### src/rtl/hazard_detect_unit_if.sv
// Pipeline-side bundle for hazard_detect_unit: ID/EX inputs and stall/flush controls.
// Counter outputs appear only when HAZARD_STATS_EN is defined.
interface hazard_detect_unit_if #(
    parameter int INSTR_W = 32,
    parameter int REG_W   = 5
);
    logic [INSTR_W-1:0] if_id_reg_i;
    logic               rs_used_i;
    logic               rt_used_i;
    logic [REG_W-1:0]   id_ex_regrt_i;
    logic               id_ex_memrd_i;
    logic               branch_taken_i;
    logic               pc_stall_o;
    logic               stallHold_o;
    logic               mux_control_o;
    logic               if_id_flush_o;
`ifdef HAZARD_STATS_EN
    logic [31:0]        stall_cnt_o;
    logic [31:0]        flush_cnt_o;
`endif

    modport master (
        output if_id_reg_i, rs_used_i, rt_used_i, id_ex_regrt_i, id_ex_memrd_i, branch_taken_i,
`ifdef HAZARD_STATS_EN
        input  stall_cnt_o, flush_cnt_o,
`endif
        input  pc_stall_o, stallHold_o, mux_control_o, if_id_flush_o
    );

    modport slave (
        input  if_id_reg_i, rs_used_i, rt_used_i, id_ex_regrt_i, id_ex_memrd_i, branch_taken_i,
`ifdef HAZARD_STATS_EN
        output stall_cnt_o, flush_cnt_o,
`endif
        output pc_stall_o, stallHold_o, mux_control_o, if_id_flush_o
    );
endinterface

### src/rtl/hazard_detect_unit.sv
// Load-use hazard detector with LOAD_LAT-cycle load shadow and branch squash.
// Optional HAZARD_STATS_EN adds saturating stall/flush event counters.
module hazard_detect_unit #(
    parameter int INSTR_W  = 32,
    parameter int REG_W    = 5,
    parameter int RS_LSB   = 21,
    parameter int RT_LSB   = 16,
    parameter int LOAD_LAT = 1
) (
    input  logic                clk_i,
    input  logic                rst_i,
    hazard_detect_unit_if.slave hd
);

    logic [REG_W-1:0] rs;
    logic [REG_W-1:0] rt;
    logic             ex_hit;
    logic             pend_hit;
    logic             hazard;
    logic             flush;
    logic             unused_instr_bits;

    assign rs = hd.if_id_reg_i[RS_LSB +: REG_W];
    assign rt = hd.if_id_reg_i[RT_LSB +: REG_W];
    assign unused_instr_bits = ^hd.if_id_reg_i;

    function automatic logic src_match(
        input logic             v,
        input logic [REG_W-1:0] rd,
        input logic [REG_W-1:0] src_rs,
        input logic [REG_W-1:0] src_rt,
        input logic             use_rs,
        input logic             use_rt
    );
        return v && (rd != '0) && ((use_rs && (rd == src_rs)) || (use_rt && (rd == src_rt)));
    endfunction

    assign ex_hit = src_match(hd.id_ex_memrd_i, hd.id_ex_regrt_i, rs, rt, hd.rs_used_i, hd.rt_used_i);

    // Loads that have left EX but whose data is still not forwardable.
    generate
        if (LOAD_LAT > 1) begin : g_pend
            localparam int DEPTH = LOAD_LAT - 1;

            logic [DEPTH:1]   v_q;
            logic [DEPTH:1]   v_d;
            logic [REG_W-1:0] rd_q [1:DEPTH];
            logic [REG_W-1:0] rd_d [1:DEPTH];

            always_comb begin
                v_d[1]  = hd.id_ex_memrd_i && (hd.id_ex_regrt_i != '0);
                rd_d[1] = hd.id_ex_regrt_i;
                for (int k = 2; k <= DEPTH; k++) begin
                    v_d[k]  = v_q[k-1];
                    rd_d[k] = rd_q[k-1];
                end
            end

            always_comb begin
                pend_hit = 1'b0;
                for (int k = 1; k <= DEPTH; k++) begin
                    if (src_match(v_q[k], rd_q[k], rs, rt, hd.rs_used_i, hd.rt_used_i)) begin
                        pend_hit = 1'b1;
                    end
                end
            end

            always_ff @(posedge clk_i) begin
                if (!rst_i) begin
                    v_q <= '0;
                end else begin
                    v_q <= v_d;
                end
            end

            always_ff @(posedge clk_i) begin
                for (int k = 1; k <= DEPTH; k++) begin
                    rd_q[k] <= rd_d[k];
                end
            end
        end else begin : g_no_pend
            assign pend_hit = 1'b0;
        end
    endgenerate

    // Reset masks everything combinationally so outputs drop in the same cycle.
    assign hazard = rst_i && (ex_hit || pend_hit);
    assign flush  = rst_i && hd.branch_taken_i && !hazard;

    assign hd.pc_stall_o    = hazard;
    assign hd.stallHold_o   = hazard;
    assign hd.mux_control_o = hazard;
    assign hd.if_id_flush_o = flush;

`ifdef HAZARD_STATS_EN
    logic [31:0] stall_cnt_q;
    logic [31:0] stall_cnt_d;
    logic [31:0] flush_cnt_q;
    logic [31:0] flush_cnt_d;

    always_comb begin
        stall_cnt_d = stall_cnt_q;
        flush_cnt_d = flush_cnt_q;
        if (hazard && (stall_cnt_q != 32'hFFFF_FFFF)) begin
            stall_cnt_d = stall_cnt_q + 32'd1;
        end
        if (flush && (flush_cnt_q != 32'hFFFF_FFFF)) begin
            flush_cnt_d = flush_cnt_q + 32'd1;
        end
    end

    always_ff @(posedge clk_i) begin
        if (!rst_i) begin
            stall_cnt_q <= '0;
            flush_cnt_q <= '0;
        end else begin
            stall_cnt_q <= stall_cnt_d;
            flush_cnt_q <= flush_cnt_d;
        end
    end

    assign hd.stall_cnt_o = stall_cnt_q;
    assign hd.flush_cnt_o = flush_cnt_q;
`endif

endmodule

### src/flat_wrapper.sv
// flat-port wrapper written by rule: the top's interface ports become plain ports
module hazard_detect_unit_flat 
#(
    parameter int INSTR_W  = 32,
    parameter int REG_W    = 5,
    parameter int RS_LSB   = 21,
    parameter int RT_LSB   = 16,
    parameter int LOAD_LAT = 1
)
  (clk_i, rst_i, hd_if_id_reg_i, hd_rs_used_i, hd_rt_used_i, hd_id_ex_regrt_i, hd_id_ex_memrd_i, hd_branch_taken_i, hd_pc_stall_o, hd_stallHold_o, hd_mux_control_o, hd_if_id_flush_o);
  hazard_detect_unit_if #(.INSTR_W(INSTR_W), .REG_W(REG_W)) hd_i ();
  input  logic clk_i;
  input  logic rst_i;
  input wire logic [$bits(hd_i.if_id_reg_i)-1:0] hd_if_id_reg_i;
  input wire logic [$bits(hd_i.rs_used_i)-1:0] hd_rs_used_i;
  input wire logic [$bits(hd_i.rt_used_i)-1:0] hd_rt_used_i;
  input wire logic [$bits(hd_i.id_ex_regrt_i)-1:0] hd_id_ex_regrt_i;
  input wire logic [$bits(hd_i.id_ex_memrd_i)-1:0] hd_id_ex_memrd_i;
  input wire logic [$bits(hd_i.branch_taken_i)-1:0] hd_branch_taken_i;
  output wire logic [$bits(hd_i.pc_stall_o)-1:0] hd_pc_stall_o;
  output wire logic [$bits(hd_i.stallHold_o)-1:0] hd_stallHold_o;
  output wire logic [$bits(hd_i.mux_control_o)-1:0] hd_mux_control_o;
  output wire logic [$bits(hd_i.if_id_flush_o)-1:0] hd_if_id_flush_o;
  assign hd_i.if_id_reg_i = hd_if_id_reg_i;
  assign hd_i.rs_used_i = hd_rs_used_i;
  assign hd_i.rt_used_i = hd_rt_used_i;
  assign hd_i.id_ex_regrt_i = hd_id_ex_regrt_i;
  assign hd_i.id_ex_memrd_i = hd_id_ex_memrd_i;
  assign hd_i.branch_taken_i = hd_branch_taken_i;
  assign hd_pc_stall_o = hd_i.pc_stall_o;
  assign hd_stallHold_o = hd_i.stallHold_o;
  assign hd_mux_control_o = hd_i.mux_control_o;
  assign hd_if_id_flush_o = hd_i.if_id_flush_o;
  hazard_detect_unit #(.INSTR_W(INSTR_W), .REG_W(REG_W), .RS_LSB(RS_LSB), .RT_LSB(RT_LSB), .LOAD_LAT(LOAD_LAT)) u_core (.clk_i(clk_i), .rst_i(rst_i), .hd(hd_i));
endmodule
### config.mk
export PLATFORM = asap7
export DESIGN_NAME = hazard_detect_unit_flat
export DESIGN_NICKNAME = d
export VERILOG_FILES = /design/src/rtl/hazard_detect_unit_if.sv /design/src/rtl/hazard_detect_unit.sv /design/src/flat_wrapper.sv
export SDC_FILE = /design/constraint.sdc
export NUM_CORES = 1
export LEC_CHECK = 0
export ABC_AREA = 1
export BUFFER_PORTS_ARGS = -buffer_cell BUFx2_ASAP7_75t_R
export CAP_MARGIN = 20
export CORE_AREA = 1 1 5.1 5.3
export CORNER = TC
export DETAILED_ROUTE_END_ITERATION = 8
export DIE_AREA = 0 0 6.1 6.3
export PLACE_DENSITY = 0.69
export SLEW_MARGIN = 20
export SYNTH_ARGS = -nofsm -noshare
export SYNTH_HDL_FRONTEND = slang
export SYNTH_SLANG_ARGS = --single-unit
### constraint.sdc
# times in ps, capacitances in fF
create_clock -name vclk -period 210
set_input_delay 42 -clock vclk [all_inputs]
set_output_delay 42 -clock vclk [all_outputs]
set_load 1 [all_outputs]
### asap7_excerpts/config.mk
# From asap7/config.mk (excerpt)
# A value set with ?= is a default, which the design's own settings replace.
export DONT_USE_CELLS          = *x1p*_ASAP7* *xp*_ASAP7*
export DONT_USE_CELLS          += SDF* ICG*
export PLACE_DENSITY ?= 0.60
export MIN_ROUTING_LAYER       ?= M2
export MIN_CLK_ROUTING_LAYER   ?= M4
export MAX_ROUTING_LAYER       ?= M7
### asap7_excerpts/tech.lef
# From asap7/lef/asap7_tech_1x_201209.lef (excerpt)
LAYER M2
  TYPE ROUTING ;
  DIRECTION HORIZONTAL ;
  WIDTH 0.018 ;
  PITCH 0.045 0.036 ;
END M2
LAYER M3
  TYPE ROUTING ;
  DIRECTION VERTICAL ;
  PITCH 0.036 ;
  WIDTH 0.018 ;
END M3
LAYER M4
  TYPE ROUTING ;
  DIRECTION HORIZONTAL ;
  PITCH 0.048 ;
  WIDTH 0.024 ;
END M4
LAYER M5
  TYPE ROUTING ;
  DIRECTION VERTICAL ;
  PITCH 0.048 ;
  WIDTH 0.024 ;
END M5
LAYER M6
  TYPE ROUTING ;
  DIRECTION HORIZONTAL ;
  PITCH 0.064 ;
  WIDTH 0.032 ;
END M6
LAYER M7
  TYPE ROUTING ;
  DIRECTION VERTICAL ;
  PITCH 0.064 ;
  WIDTH 0.032 ;
  TYPE ROUTING ;
  DIRECTION VERTICAL ;
END M7
# From asap7/lef/asap7sc7p5t_28_R_1x_220121a.lef (excerpt)
SITE asap7sc7p5t
  CLASS CORE ;
  SIZE 0.054 BY 0.270 ;
END asap7sc7p5t
### asap7_excerpts/setRC.tcl
# From asap7/setRC.tcl (excerpt)
# kohm/um and fF/um, for estimates until the routed wires are extracted.
set_layer_rc -layer M2 -resistance 4.62311E-02 -capacitance 1.84542E-01
set_layer_rc -layer M3 -resistance 3.63251E-02 -capacitance 1.53955E-01
set_layer_rc -layer M4 -resistance 2.03083E-02 -capacitance 1.89434E-01
set_layer_rc -layer M5 -resistance 1.93005E-02 -capacitance 1.71593E-01
set_layer_rc -layer M6 -resistance 1.18619E-02 -capacitance 1.76146E-01
set_layer_rc -layer M7 -resistance 1.25311E-02 -capacitance 1.47030E-01
set_wire_rc -signal -resistance 3.23151E-02 -capacitance 1.73323E-01
set_wire_rc -clock -resistance 5.13971E-02 -capacitance 1.44549E-01
### asap7_excerpts/cells.lib
/* An excerpt, not the whole library; the values are those that the flow read. It holds, for a
   selection of cell families, the type with the most instances after synthesis of the first run. It
   also covers part of the worst setup path after synthesis of the first run. Some of that path's
   arcs have their delay table, with only the index points near the path's slews and loads. Where
   several tables fit an arc's edges, the slowest sets its delay; tables that set no delay on this
   path are left out. Units and nominal conditions, the same in each file, are given once.
   Everything else is left out. */
/* asap7/lib/NLDM/asap7sc7p5t_INVBUF_RVT_TT_nldm_220122.lib.gz */
library (asap7sc7p5t_INVBUF_RVT_TT_nldm_211120) {
  delay_model : table_lookup;
  capacitive_load_unit (1,ff);
  leakage_power_unit : "1pW";
  time_unit : "1ps";
  voltage_unit : "1V";
  nom_temperature : 25;
  nom_voltage : 0.7;
  operating_conditions (PVT_0P7V_25C) {
    process : 1;
    temperature : 25;
    voltage : 0.7;
  }
  lu_table_template (delay_template_7x7_x1) {
    variable_1 : input_net_transition;
    variable_2 : total_output_net_capacitance;
  }
  cell (BUFx2_ASAP7_75t_R) {
    area : 0.0729;
    pin (Y) {
      direction : output;
      function : "A";
      timing () {
        related_pin : "A";
        timing_sense : positive_unate;
        timing_type : combinational;
        cell_fall (delay_template_7x7_x1) {
          index_1 ("5, 10, 20, 40");
          index_2 ("1.44, 2.88, 5.76");
          values ( \
            "18.469, 21.5177, 26.7805", \
            "20.1543, 23.2247, 28.4881", \
            "23.8343, 26.8191, 32.0155", \
            "30.2713, 33.4216, 38.7057" \
          );
        }
      }
    }
    pin (A) {
      direction : input;
      capacitance : 0.534279;
    }
  }
}
/* asap7/lib/NLDM/asap7sc7p5t_SIMPLE_RVT_TT_nldm_211120.lib.gz */
library (asap7sc7p5t_SIMPLE_RVT_TT_nldm_211120) {
  lu_table_template (delay_template_7x7_x1) {
    variable_1 : input_net_transition;
    variable_2 : total_output_net_capacitance;
  }
  cell (AND2x2_ASAP7_75t_R) {
    area : 0.08748;
    leakage_power () {
      value : 149.786;
    }
    pin (Y) {
      direction : output;
      function : "(A * B)";
      timing () {
        related_pin : "B";
        timing_sense : positive_unate;
        timing_type : combinational;
        cell_fall (delay_template_7x7_x1) {
          index_1 ("5, 10, 20");
          index_2 ("1.44, 2.88, 5.76");
          values ( \
            "19.0076, 22.1021, 27.4", \
            "20.6979, 23.8095, 29.1045", \
            "24.3725, 27.4639, 32.7735" \
          );
        }
      }
    }
    pin (A) {
      direction : input;
      capacitance : 0.483326;
    }
    pin (B) {
      direction : input;
      capacitance : 0.526322;
    }
  }
  cell (NAND2x1_ASAP7_75t_R) {
    area : 0.08748;
    pin (Y) {
      direction : output;
      function : "(!A) + (!B)";
      timing () {
        related_pin : "B";
        timing_sense : negative_unate;
        timing_type : combinational;
        cell_fall (delay_template_7x7_x1) {
          index_1 ("10, 20, 40");
          index_2 ("0.72, 1.44, 2.88");
          values ( \
            "8.14373, 10.2745, 14.4145", \
            "10.2158, 13.1088, 17.7457", \
            "12.9037, 16.8992, 23.1671" \
          );
        }
      }
    }
    pin (A) {
      direction : input;
      capacitance : 0.990183;
    }
    pin (B) {
      direction : input;
      capacitance : 0.990331;
    }
  }
  cell (NAND3x1_ASAP7_75t_R) {
    area : 0.16038;
    leakage_power () {
      value : 116.986;
    }
    pin (Y) {
      direction : output;
      function : "(!A) + (!B) + (!C)";
      timing () {
        related_pin : "C";
        timing_sense : negative_unate;
        timing_type : combinational;
        cell_rise (delay_template_7x7_x1) {
          index_1 ("10, 20");
          index_2 ("0.72, 1.44, 2.88");
          values ( \
            "15.9856, 19.0814, 24.9986", \
            "19.6811, 22.6392, 28.6298" \
          );
        }
      }
    }
    pin (A) {
      direction : input;
      capacitance : 1.29358;
    }
    pin (B) {
      direction : input;
      capacitance : 1.26033;
    }
    pin (C) {
      direction : input;
      capacitance : 1.208;
    }
  }
  cell (NOR2x1_ASAP7_75t_R) {
    area : 0.08748;
    leakage_power () {
      value : 82.0628;
    }
    pin (Y) {
      direction : output;
      function : "(!A * !B)";
      timing () {
        related_pin : "B";
        timing_sense : negative_unate;
        timing_type : combinational;
        cell_fall (delay_template_7x7_x1) {
          index_1 ("10, 20");
          index_2 ("0.72, 1.44");
          values ( \
            "9.06089, 11.5417", \
            "11.6821, 14.8341" \
          );
        }
      }
    }
    pin (A) {
      direction : input;
      capacitance : 1.00136;
    }
    pin (B) {
      direction : input;
      capacitance : 1.01718;
    }
  }
  cell (XOR2x2_ASAP7_75t_R) {
    area : 0.16038;
    leakage_power () {
      value : 239.295;
    }
    pin (Y) {
      direction : output;
      function : "(A * !B) + (!A * B)";
      timing () {
        related_pin : "B";
        timing_sense : negative_unate;
        timing_type : combinational;
        when : "A";
        cell_rise (delay_template_7x7_x1) {
          index_1 ("5, 10");
          index_2 ("1.44, 2.88");
          values ( \
            "32.5345, 36.3248", \
            "34.2749, 38.0655" \
          );
        }
      }
    }
    pin (A) {
      direction : input;
      capacitance : 0.920837;
    }
    pin (B) {
      direction : input;
      capacitance : 0.972031;
    }
  }
}
Yosys cells after proc, flatten, opt, wreduce, memory -nomap -nowiden. Index checks and enable logic that the tools add are counted.

Eq/ne operators: 2. Reduce and logical (&&, ||, !) cells: 10.

Operators by type and width (count): == test 5 bit (2); logical AND 1 bit (7); nonzero test 5 bit (1); logical NOT 1 bit (1); logical OR 1 bit (1).

Input bits: 43. Register bits after elaboration: 0. Word-level logic and storage cells: 12.

Logic depth before layout (Yosys ltp). Gate-level depths: netlist of the first run.

Word-level depth: 7. Depth in mapped cells: 6. Gate-level depth less buffers: 5.

Worst setup path before layout of the first run. OpenSTA, ideal clock, no wires.

Kind: input to output. From: input port hd_if_id_reg_i[16]. To: output port hd_pc_stall_o. Stages on the path: 6. Data required time: 168.0 ps. Path slack: 9.2 ps. Data arrival time: 158.8 ps. Cells stage by stage: XOR2x2 > NOR2x1 > NAND3x1 > NAND2x1 > AND2x2 > BUFx2.

Longest elaborated chain between the ends: 5.

Ends and longest elaborated chain: from (decl) (RTL line flat_wrapper.sv:14) `input wire logic [$bits(hd_i.if_id_reg_i)-1:0] hd_if_id_reg_i;`; == test 5 bit (RTL line hazard_detect_unit.sv:35) `return v && (rd != '0) && ((use_rs && (rd == src_rs)) || (use_rt && (rd == src_rt)));`; logical AND 1 bit (RTL line hazard_detect_unit.sv:35); logical OR 1 bit (RTL line hazard_detect_unit.sv:35); logical AND 1 bit (RTL line hazard_detect_unit.sv:35); logical AND 1 bit (RTL line hazard_detect_unit.sv:87) `assign hazard = rst_i && (ex_hit || pend_hit);`; to (decl) (RTL line flat_wrapper.sv:20) `output wire logic [$bits(hd_i.pc_stall_o)-1:0] hd_pc_stall_o;`.

Every way passes these cells.

Final worst setup path of the first run.
From: input port hd_if_id_reg_i[19]. To: output port hd_pc_stall_o.

Same word-level chain as after synthesis.

The excerpt's cells in the synthesized netlist of the first run.
Instances and area: XOR2x2 (count 10, area of all instances 1.604 µm²); NOR2x1 (count 6, area of all instances 0.525 µm²); NAND3x1 (count 2, area of all instances 0.321 µm²); AND2x2 (count 2, area of all instances 0.175 µm²); NAND2x1 (count 2, area of all instances 0.175 µm²); BUFx2 (count 2, area of all instances 0.146 µm²); other types (4) (count 5, area of all instances 0.423 µm²); total (count 29, area of all instances 3.368 µm²).

Slew, load and delay along the worst setup path after synthesis of the first run. OpenSTA, ideal clock, no wires.

Kind: input to output. Arrival at the input port: 42.0 ps.

Arcs: XOR2x2 (pins B -> Y, edge in and out fall -> rise, input transition 0.0 ps, fanout 1, load capacitance 1.02 fF, cell delay 29.7 ps, output arrival 71.7 ps); NOR2x1 (pins B -> Y, edge in and out rise -> fall, input transition 10.9 ps, fanout 1, load capacitance 1.15 fF, cell delay 10.8 ps, output arrival 82.5 ps); NAND3x1 (pins C -> Y, edge in and out fall -> rise, input transition 13.5 ps, fanout 1, load capacitance 0.99 fF, cell delay 18.4 ps, output arrival 100.9 ps); NAND2x1 (pins B -> Y, edge in and out rise -> fall, input transition 22.0 ps, fanout 2, load capacitance 1.49 fF, cell delay 13.6 ps, output arrival 114.6 ps); AND2x2 (pins B -> Y, edge in and out fall -> fall, input transition 15.9 ps, fanout 3, load capacitance 2.07 fF, cell delay 24.2 ps, output arrival 138.8 ps); BUFx2 (pins A -> Y, edge in and out fall -> fall, input transition 12.0 ps, fanout 1, load capacitance 1.00 fF, cell delay 20.0 ps, output arrival 158.8 ps).

Data arrival time: 158.8 ps. Data required time: 168.0 ps. Path slack: 9.2 ps.

==> results of run 1 <==
## worst min-delay path, stage by stage
cell	delay, ps
BUFx2_ASAP7_75t_R	13
NAND2x1_ASAP7_75t_R	7
AOI21x1_ASAP7_75t_R	8
BUFx3_ASAP7_75t_R	16
## cell usage after synthesis, drive strengths merged
| cell | count |
|---|---|
| BUF | 2 |
| OA21 | 1 |
| OR4 | 1 |
| NAND2 | 2 |
| AND2 | 2 |
| NAND3 | 2 |
| INV | 2 |
| NOR2 | 6 |
| XOR2 | 10 |
| AOI21 | 1 |
## repair_timing
item | in CTS | in global routing
cloned | 0 | 0
endpoints found under the setup margin | 4 | 4
resized for setup | 23 | 11
setup buffers | 0 | 0
pin swaps | 13 | 10
## metal layers
| metal | vias up | GRT usage |
|---|---|---|
| M2 | 136 | 0.0356 |
| M5 | 0 | 0.0261 |
| M6 | 0 | 0 |
| M7 | - | 0 |
| M3 | 24 | 0.0496 |
| M1 | 133 | - |
| M4 | 16 | 0.0138 |
## kinds of logic after synthesis
| kind of cell | after synthesis |
|---|---|
| compound gates | 2 |
| simple gates | 13 |
| buf+inv | 4 |
| xor+xnor | 10 |
## where the power goes
group	internal, mW	switching [mW]
Clock	0	0
Sequential	0	0
Combinational	0.0205	0.00913
Total	0.0205	0.00913
## how the worst max path moves through the flow
stage / end / slack (ps) / depth (start not counted)
after floorplan: hd_pc_stall_o / 9 / 6
after global placement: hd_stallHold_o / -17 / 7
after detailed placement: hd_mux_control_o / -17 / 7
after CTS: hd_mux_control_o / -12 / 7
after global routing: hd_mux_control_o / -13 / 7
final: hd_pc_stall_o / -9 / 7
## final cells by class
| type | count | area (um2) |
|---|---|---|
| repair buffers | 24 | 2.86 |
| multi-input cells | 25 | 3.13 |
| fillers | 89 | 9.45 |
| inverters | 2 | 0.0875 |
| well taps | 30 | 0.875 |
## layout by cell type (no fill, tap or decap)
master	n
OR4x2_ASAP7_75t_R	1
BUFx2_ASAP7_75t_R	8
BUFx12f_ASAP7_75t_R	4
NAND2x1_ASAP7_75t_R	2
BUFx4f_ASAP7_75t_R	4
NAND3x1_ASAP7_75t_R	2
AND2x2_ASAP7_75t_R	2
XOR2x2_ASAP7_75t_R	10
AOI21x1_ASAP7_75t_R	1
NOR2x1_ASAP7_75t_R	6
OA21x2_ASAP7_75t_R	1
INVx1_ASAP7_75t_R	2
BUFx6f_ASAP7_75t_R	1
BUFx3_ASAP7_75t_R	7
==> impl_summary.md, run 1 <==
Timing
The worst slew margin relative to its limit is 0.931. Setup repair after global routing could not meet its margin everywhere. Derived from the worst setup path, the maximum achievable clock frequency is 4.58 GHz.

The worst hold slack is 129 ps. In the final timing run, aggregate negative setup slack is -25.6 ps. Dividing the final minimum period by the clock period gives 1.04.

The number of failing hold endpoints at the final stage is 0. The worst path setup slack after routing is -8.58 ps. The final number of max-transition violations is 0. Counting I/O delays and the setup requirement, the final critical path takes 219 ps. The actual slew at the worst max-slew pin is 22.1 ps. The total setup violations reported at the end of the flow is 3.

Synthesis
The largest family of logic cells by synthesized area is XOR/XNOR gates. The cell type with the highest aggregate area in the netlist is XOR2x2_ASAP7_75t_R. The portion of synthesized cell area occupied by the leading cell type is 0.476. Yosys attributes the largest share of cell area to XOR2x2_ASAP7_75t_R (48%), NOR2x1_ASAP7_75t_R (16%), NAND3x1_ASAP7_75t_R (9.5%). The mean instance size in the synthesized netlist is 0.116 um2. For this run, the number of Yosys warnings is 1. Of the total synthesized cell area, the portion taken by full adders, half adders and majority gates is 0. The number of distinct standard cells referenced by the synthesized netlist is 10.

Of the total synthesized cell area, the portion taken by AND, OR, NAND and NOR gates is 0.390. The XOR/XNOR share of the synthesized area is 0.476. The number of cells produced by synthesis is 29. Counting every net in the synthesized netlist gives 72.

The compound-gate portion of the synthesized area was 0.0649. Summing every instance area after synthesis gives 3.37 um2. For this run, the register share of the synthesized area comes to 0.

Layout
The number of clock-tree buffers in the layout is 0. Summing all non-filler instances in the final layout gives an area of 6.95 um2. The final cell count without fillers is 81.

The flip-flop and latch area is 0 um2. The number of nets at the end of the flow is 96. The antenna diode count is 0. The layout overhead on the synthesized area is 106%. In the final layout, the share of cells above drive strength 1 is 0.745. The number of flip-flops and latches is 0.

For this run, the share of the core covered by cells in the final layout is 0.424.

Detailed routing
The detailed-route wire length is 81 um. The detailed-routing iteration count for the pre-antenna-repair pass is 1. The average vias per placed instance is 3.81. The overall via count from detail_route is 309. The starting DRC count in detailed routing is 0. For this run, design rule violations remaining after detail routing come to 0. Summed over all nets, wire length on M3 after detailed routing comes to 40 um.

In the final routing, the length of wire on M2 measures 16 um. Dividing the detail-routed wire length by the instance count gives 1.00 um. The M4 wirelength from detailed routing is 9 um. The detail route stage leaves a number of antenna-violating nets equal to 0. The top metal layer carrying routed signals is M5.

Power
The power after layout is 29.6 uW. Dividing total power by cell area gives a power density of 4260 nW/um2. The static power due to leakage is 6.32 nW. The maximum ir drop on the vdd rail is 0.739 mV.

Floorplan
The total die area is 38.4 um2. The floorplan step set the die width to 6.10 um. The core box area is 16.4 um2. The vertical die dimension is 6.30 um. The number of ports placed on the die boundary is 47.

The number of rows created at floorplan is 15. The starting density of the core is 0.205.

Clock tree
The number of hold buffers added after CTS was 0.

Place
The placed wire-length estimate after detailed placement is 74.1 um. The pre-CTS worst setup slack is -17.3 ps. The number of placed instances, taps included, is 81.

During placement, the flow inserted port buffers numbering 24. Once placement finished, the instance area stood at 5.85 um2. The final estimated routing congestion in global placement is 0.457.

Worst setup path
The data required time at the worst endpoint is 168 ps. At the worst endpoint, the arrival time is 177 ps. The library cell contributing the largest single delay on the critical path is XOR2x2_ASAP7_75t_R. The endpoint type of the worst setup path is an output port. The largest fanout on the critical path is 3.

The number of buffer and inverter stages on the critical path is 2. The start point of the critical path is hd_if_id_reg_i[19]. The critical path launch point type is an input port.

Traced cell by cell, the critical path runs through BUFx2 > XOR2x2 > NOR2x1 > NAND3x1 > NAND2x1 > AND2x2 > BUFx3. In this design, the stage delay of the slowest critical-path cell is 32 ps. The kind of cell with the highest combined delay along the critical path is simple AND/OR/NAND/NOR gates. The critical path is of the in2out type.

Hold path
The hold path depth is 4. The end point of the most critical hold path is hd_if_id_flush_o. The start point of the worst min-delay path is hd_branch_taken_i. The path class of the tightest hold or removal check is in2out.

Job
The number of violations of the max-capacitance limit is 0.

Outcome
The final reports fail on negative setup slack. The run finished, with violations left.

Global routing
The number of global-route vias before repair came to 374. The global-route total usage across every layer is 0.0254. Entering global routing, the biggest net connects 4 pins. The total overflow reported by the global router is 0. The wire length of the first global-routing pass is 129 um.
Note: power is estimated with default switching activity, not from simulation.
==> run 2: changes to the inputs <==
- CORE_AREA: 1 1 5.1 5.3 -> 1.2 1.2 5.3 5.5
- DIE_AREA: 0 0 6.1 6.3 -> 0 0 6.5 6.7
- PLACE_DENSITY: 0.69 -> 0.63
==> impl_summary.md, run 2 (synthesized netlist as in run 1, its figures left out) <==
Detailed routing
Dividing the detail-routed via count by the number of cells gives 3.73. The routed length on M2 is 21 um. After detailed routing, the average wire length per cell comes to 0.975 um. After the first detailed-routing iteration, the DRC count stood at 3.

The M3 layer wire length in the routed design is 29 um. The routed layout has 302 vias. Detailed routing placed a total of 10 um of wire on M4. In the routed design, unresolved DRC markers number 0. Once detail routing completed, the nets flagged for antenna violations numbered 0. The detailed-route wire length is 79 um.

The detailed-routing iteration count for the pre-antenna-repair pass is 2.

Place
The placed wire-length estimate after detailed placement is 76.5 um. The cell area after placement is 5.85 um2. Port buffering added 24 buffers. The pre-CTS worst setup slack is -18.1 ps.

The final estimated routing congestion in global placement is 0.449.

Worst setup path
At the worst endpoint, the arrival time is 177 ps. Walking the worst path, the cells encountered are BUFx2 > XOR2x2 > NOR2x1 > NAND3x1 > NAND2x1 > AND2x2 > BUFx3. The worst setup path is captured at an output port. The data required time at the worst endpoint is 168 ps. The largest fanout on the critical path is 3. The delay of the slowest cell on the worst path is 33 ps. In this design, the largest share of critical-path delay is due to simple AND/OR/NAND/NOR gates. The startpoint-to-endpoint class of the critical path is in2out. For this design, the slowest cell found on the critical path is XOR2x2_ASAP7_75t_R. The number of buffer and inverter stages on the critical path is 2.

The worst setup path is launched from an input port.

Layout
Leaving out fill and tap cells, the most frequent cells in the layout are XOR2x2_ASAP7_75t_R (10), BUFx2_ASAP7_75t_R (8), BUFx3_ASAP7_75t_R (7), NOR2x1_ASAP7_75t_R (6), BUFx4f_ASAP7_75t_R (4). In the final layout, flip-flops and latches occupy 0 um2. The number of clock-tree buffers in the layout is 0. The fraction of layout instances using a drive strength above 1 is 0.745. From synthesis to final layout, the design area changed by 103%. The library cell used most frequently in the layout, excluding fill and tap cells, is XOR2x2_ASAP7_75t_R. The number of nets at the end of the flow is 96. The number of flip-flops and latches is 0. The summed area of non-filler cells in the final layout is 6.84 um2. The antenna diode count is 0.

Timing
The actual slew at the worst max-slew pin is 22.1 ps. Setup repair after global routing could not meet its margin everywhere. Derived from the worst setup path, the maximum achievable clock frequency is 4.57 GHz. The post-route clock period utilization is 1.04.

The total setup violations reported at the end of the flow is 3. The final number of max-transition violations is 0. Headroom to the max-slew limit came out at 0.931. The number of failing hold endpoints at the final stage is 0. Across all setup checks in the final design, the least slack found is -8.96 ps.

The routed design could run at a clock period as short as 219 ps.

Clock tree
The count of hold buffers inserted by post-cts repair is 0.

Global routing
Entering global routing, the biggest net connects 4 pins. The global-route total usage across every layer is 0.0237. The wire length of the first global-routing pass is 136 um. The total overflow reported by the global router is 0.

The number of global-route vias before repair is 389.

Hold path
The type of the most critical hold path is in2out.

Power
The static power due to leakage is 6.11 nW. The maximum ir drop on the vdd rail is 0.658 mV. Dividing total power by cell area gives a power density of 4220 nW/um2.

Floorplan
The number of rows created at floorplan is 15. The die covers 43.6 um2. The total area inside the core boundary comes to 16.4 um2. The starting density of the core is 0.205. The horizontal die dimension is 6.50 um. The number of ports placed on the die boundary is 47. The vertical die dimension is 6.70 um.

Outcome
The flow ran to the end, but the final reports show violations. The final reports fail on negative setup slack.

Job
The tool flagged a number of max-cap violations equal to 0.
==> run 2: worst paths after layout <==
check / from / end / cells past startpoint / slack (ps)
worst max-delay path: hd_if_id_reg_i[20] / hd_mux_control_o / 7 / -9
worst min-delay path: hd_branch_taken_i / hd_if_id_flush_o / 4 / 129
==> run 2: area by class of cell <==
type	count	area, um2
fill	96	9.56
inverter	2	0.0875
multi-input combinational	25	3.13
tap	30	0.875
timing repair buffer	24	2.74
==> run 2: per-layer routing <==
metal,track usage,vias to the layer above,part of all wire
M2,0.0391,132,0.27
M6,0,0,0
M3,0.0404,24,0.37
M1,-,133,-
M4,0.0126,13,0.13
M5,0.0278,0,0.23
M7,0,-,0
==> run 2: through the flow <==
stage                     hold WS, ps  setup TNS, ps  utilization  power [mW]  instances
after floorplan                  97.4              0            -      0.0146         29
after global placement            130          -57.9        0.356      0.0236         81
after detailed placement          130          -61.0        0.356      0.0237         81
after CTS                         130          -33.5        0.393      0.0269         81
after global routing              131          -47.6        0.417      0.0303         81
final                             129          -26.7        0.417      0.0288         81
==> run 2: timing repair <==
action	4_1_cts	5_1_grt
pin swaps	15	9
setup buffers	0	0
gates resized for setup	24	9
endpoints found under the setup margin	4	4
==> run 2: power by group <==
part | total, mW | switching (mW) | internal [mW]
logic | 0.0288 | 0.00896 | 0.0199
registers | 0 | 0 | 0
clock network | 0 | 0 | 0
==> run 3: changes to the inputs <==
- CELL_PAD_IN_SITES_DETAIL_PLACEMENT: unset -> 0
- CELL_PAD_IN_SITES_GLOBAL_PLACEMENT: unset -> 1
- CORE_AREA: 1.2 1.2 5.3 5.5 -> unset
- CORE_UTILIZATION: unset -> 18
- DIE_AREA: 0 0 6.5 6.7 -> unset
- PLACE_DENSITY: 0.63 -> 0.86
==> impl_summary.md, run 3 (synthesized netlist as in run 1, its figures left out) <==
Outcome
The run finished, with violations left. The final reports fail on negative setup slack.

Layout
The library cell used most frequently in the layout, excluding fill and tap cells, is XOR2x2_ASAP7_75t_R. Across the whole layout, storage elements account for 0 um2. The antenna diode count is 0.

The layout overhead on the synthesized area is 104%. The fraction of layout instances using a drive strength above 1 is 0.745. In the layout the commonest cells are XOR2x2_ASAP7_75t_R (10), BUFx2_ASAP7_75t_R (8), BUFx3_ASAP7_75t_R (7), NOR2x1_ASAP7_75t_R (6). The number of clock-tree buffers in the layout is 0. The number of flip-flops and latches is 0. The number of nets at the end of the flow is 96.

Detailed routing
After detailed routing, the average wire length per cell comes to 0.975 um. After detailed routing, the number of remaining DRC violations is 0. The overall via count from detail_route is 323.

Dividing the detail-routed via count by the number of cells gives 3.99. In this run the remaining antenna-violating nets after routing total 0. For this run, the detailed router's first-pass iteration total came to 1.

The detailed router finished its first iteration with 0 violations. The detailed-route wire length is 79 um.

Timing
The worst path setup slack after routing is -9.28 ps. Of the available clock period, the critical path in the final layout requires 1.04. Setup repair after global routing could not meet its margin everywhere. In this run the tightest slew margin relative to its limit is 0.930. The shortest period the worst path allows is 219 ps. The number of failing hold endpoints at the final stage came to 0.

The total setup violations reported at the end of the flow is 3. Timing would allow up to 4.56 GHz. The final number of max-transition violations was 0.

The final sum of negative setup slack is -27.7 ps. The actual slew at the worst max-slew pin is 22.4 ps.

Global routing
The pin count of the biggest net entering global routing is 4. The first global-routing pass estimated 137 um of wire. The number of global-route vias before repair is 376. The total overflow reported by the global router is 0. In the global route stage, overall resource usage came out at 0.0254.

Power
The static power due to leakage is 6.18 nW. The power density normalized to cell area is 4240 nW/um2. The power after layout is 29.1 uW. The worst-case IR drop observed on VDD is 0.864 mV.

Worst setup path
The arrival time reported for the critical path endpoint is 177 ps. The critical path launch point type is an input port. The library cell contributing the largest single delay on the critical path is XOR2x2_ASAP7_75t_R. For this run, the slowest stage of the critical path takes 32 ps. The startpoint-to-endpoint class of the critical path is in2out. The endpoint type of the worst setup path is an output port.

Traced cell by cell, the critical path runs through BUFx4f > XOR2x2 > NOR2x1 > NAND3x1 > NAND2x1 > AND2x2 > BUFx3. The data required time at the worst endpoint is 168 ps. In this run the worst path has a maximum fanout of 3.

Place
The port buffer count is 24. The final estimated routing congestion in global placement is 0.457. Detailed placement finished with a half-perimeter wire length of 73.8 um.

Floorplan
The number of ports placed on the die boundary is 47. The region available for standard cell placement spans 17.3 um2. The starting density of the core is 0.195. The floorplan step set the die height to 6.33 um. Measured along the x axis, the die boundary spans 6.33 um. The number of rows created at floorplan is 15. The total die area is 40.0 um2.

Hold path
The type of the most critical hold path is in2out.

Job
The number of violations of the max-capacitance limit is 0.

Clock tree
For this design, the CTS-stage hold fixing added 0 buffers.
-- run 3: cell count changes in the layout (fill, tap and decap cells not counted) --
cell | previous run | this run
BUFx6f_ASAP7_75t_R | 2 | 3
BUFx4f_ASAP7_75t_R | 4 | 3
-- run 3: worst paths after layout --
check               start                to  slack, ps  cells after the start
max    hd_if_id_reg_i[23]     hd_pc_stall_o         -9                      7
min     hd_branch_taken_i  hd_if_id_flush_o        129                      4
-- run 3: metal layers --
metal  routed length, um  vias up  GRT usage
M4                     8       18    0.00928
M3                    32       28     0.0430
M5                    19        2     0.0337
M1                     -      133          -
M6                     0        0          0
M2                    19      142     0.0422
M7                     0        -          0
-- run 3: layout make-up --
| class | count | area, um2 |
|---|---|---|
| fillers | 94 | 10.4 |
| inverters | 2 | 0.0875 |
| multi-input cells | 25 | 3.13 |
| well taps | 30 | 0.875 |
| repair buffers | 24 | 2.77 |
-- run 3: per-stage QoR --
stage / setup WS [ps] / hold slack, ps / utilization / area [um2] / cells
floorplan: 9.23 / 97.4 / - / 3.37 / 29
global placement: -17.5 / 130 / 0.338 / 5.85 / 81
detailed placement: -18.3 / 130 / 0.338 / 5.85 / 81
CTS: -11.8 / 129 / 0.374 / 6.46 / 81
global route: -14.2 / 131 / 0.397 / 6.87 / 81
finish: -9.28 / 129 / 0.397 / 6.87 / 81
-- run 3: critical path, delay by kind of cell --
family / cells / cell delay, ps
buffers and inverters: 2 / 33
xor gates and xnor gates: 1 / 32
and+or+nand+nor: 4 / 70
-- run 3: repair_timing --
action | in CTS | in global routing
gates resized for setup | 25 | 9
gates cloned | 0 | 0
pin swaps | 16 | 10
setup endpoints to repair | 4 | 4
setup buffers | 0 | 0
-- run 3: where the power goes --
| group | internal, mW | total (mW) | switching, mW |
|---|---|---|---|
| clock network | 0 | 0 | 0 |
| registers | 0 | 0 | 0 |
| logic | 0.0201 | 0.0291 | 0.00903 |
| total | 0.0201 | 0.0291 | 0.00903 |
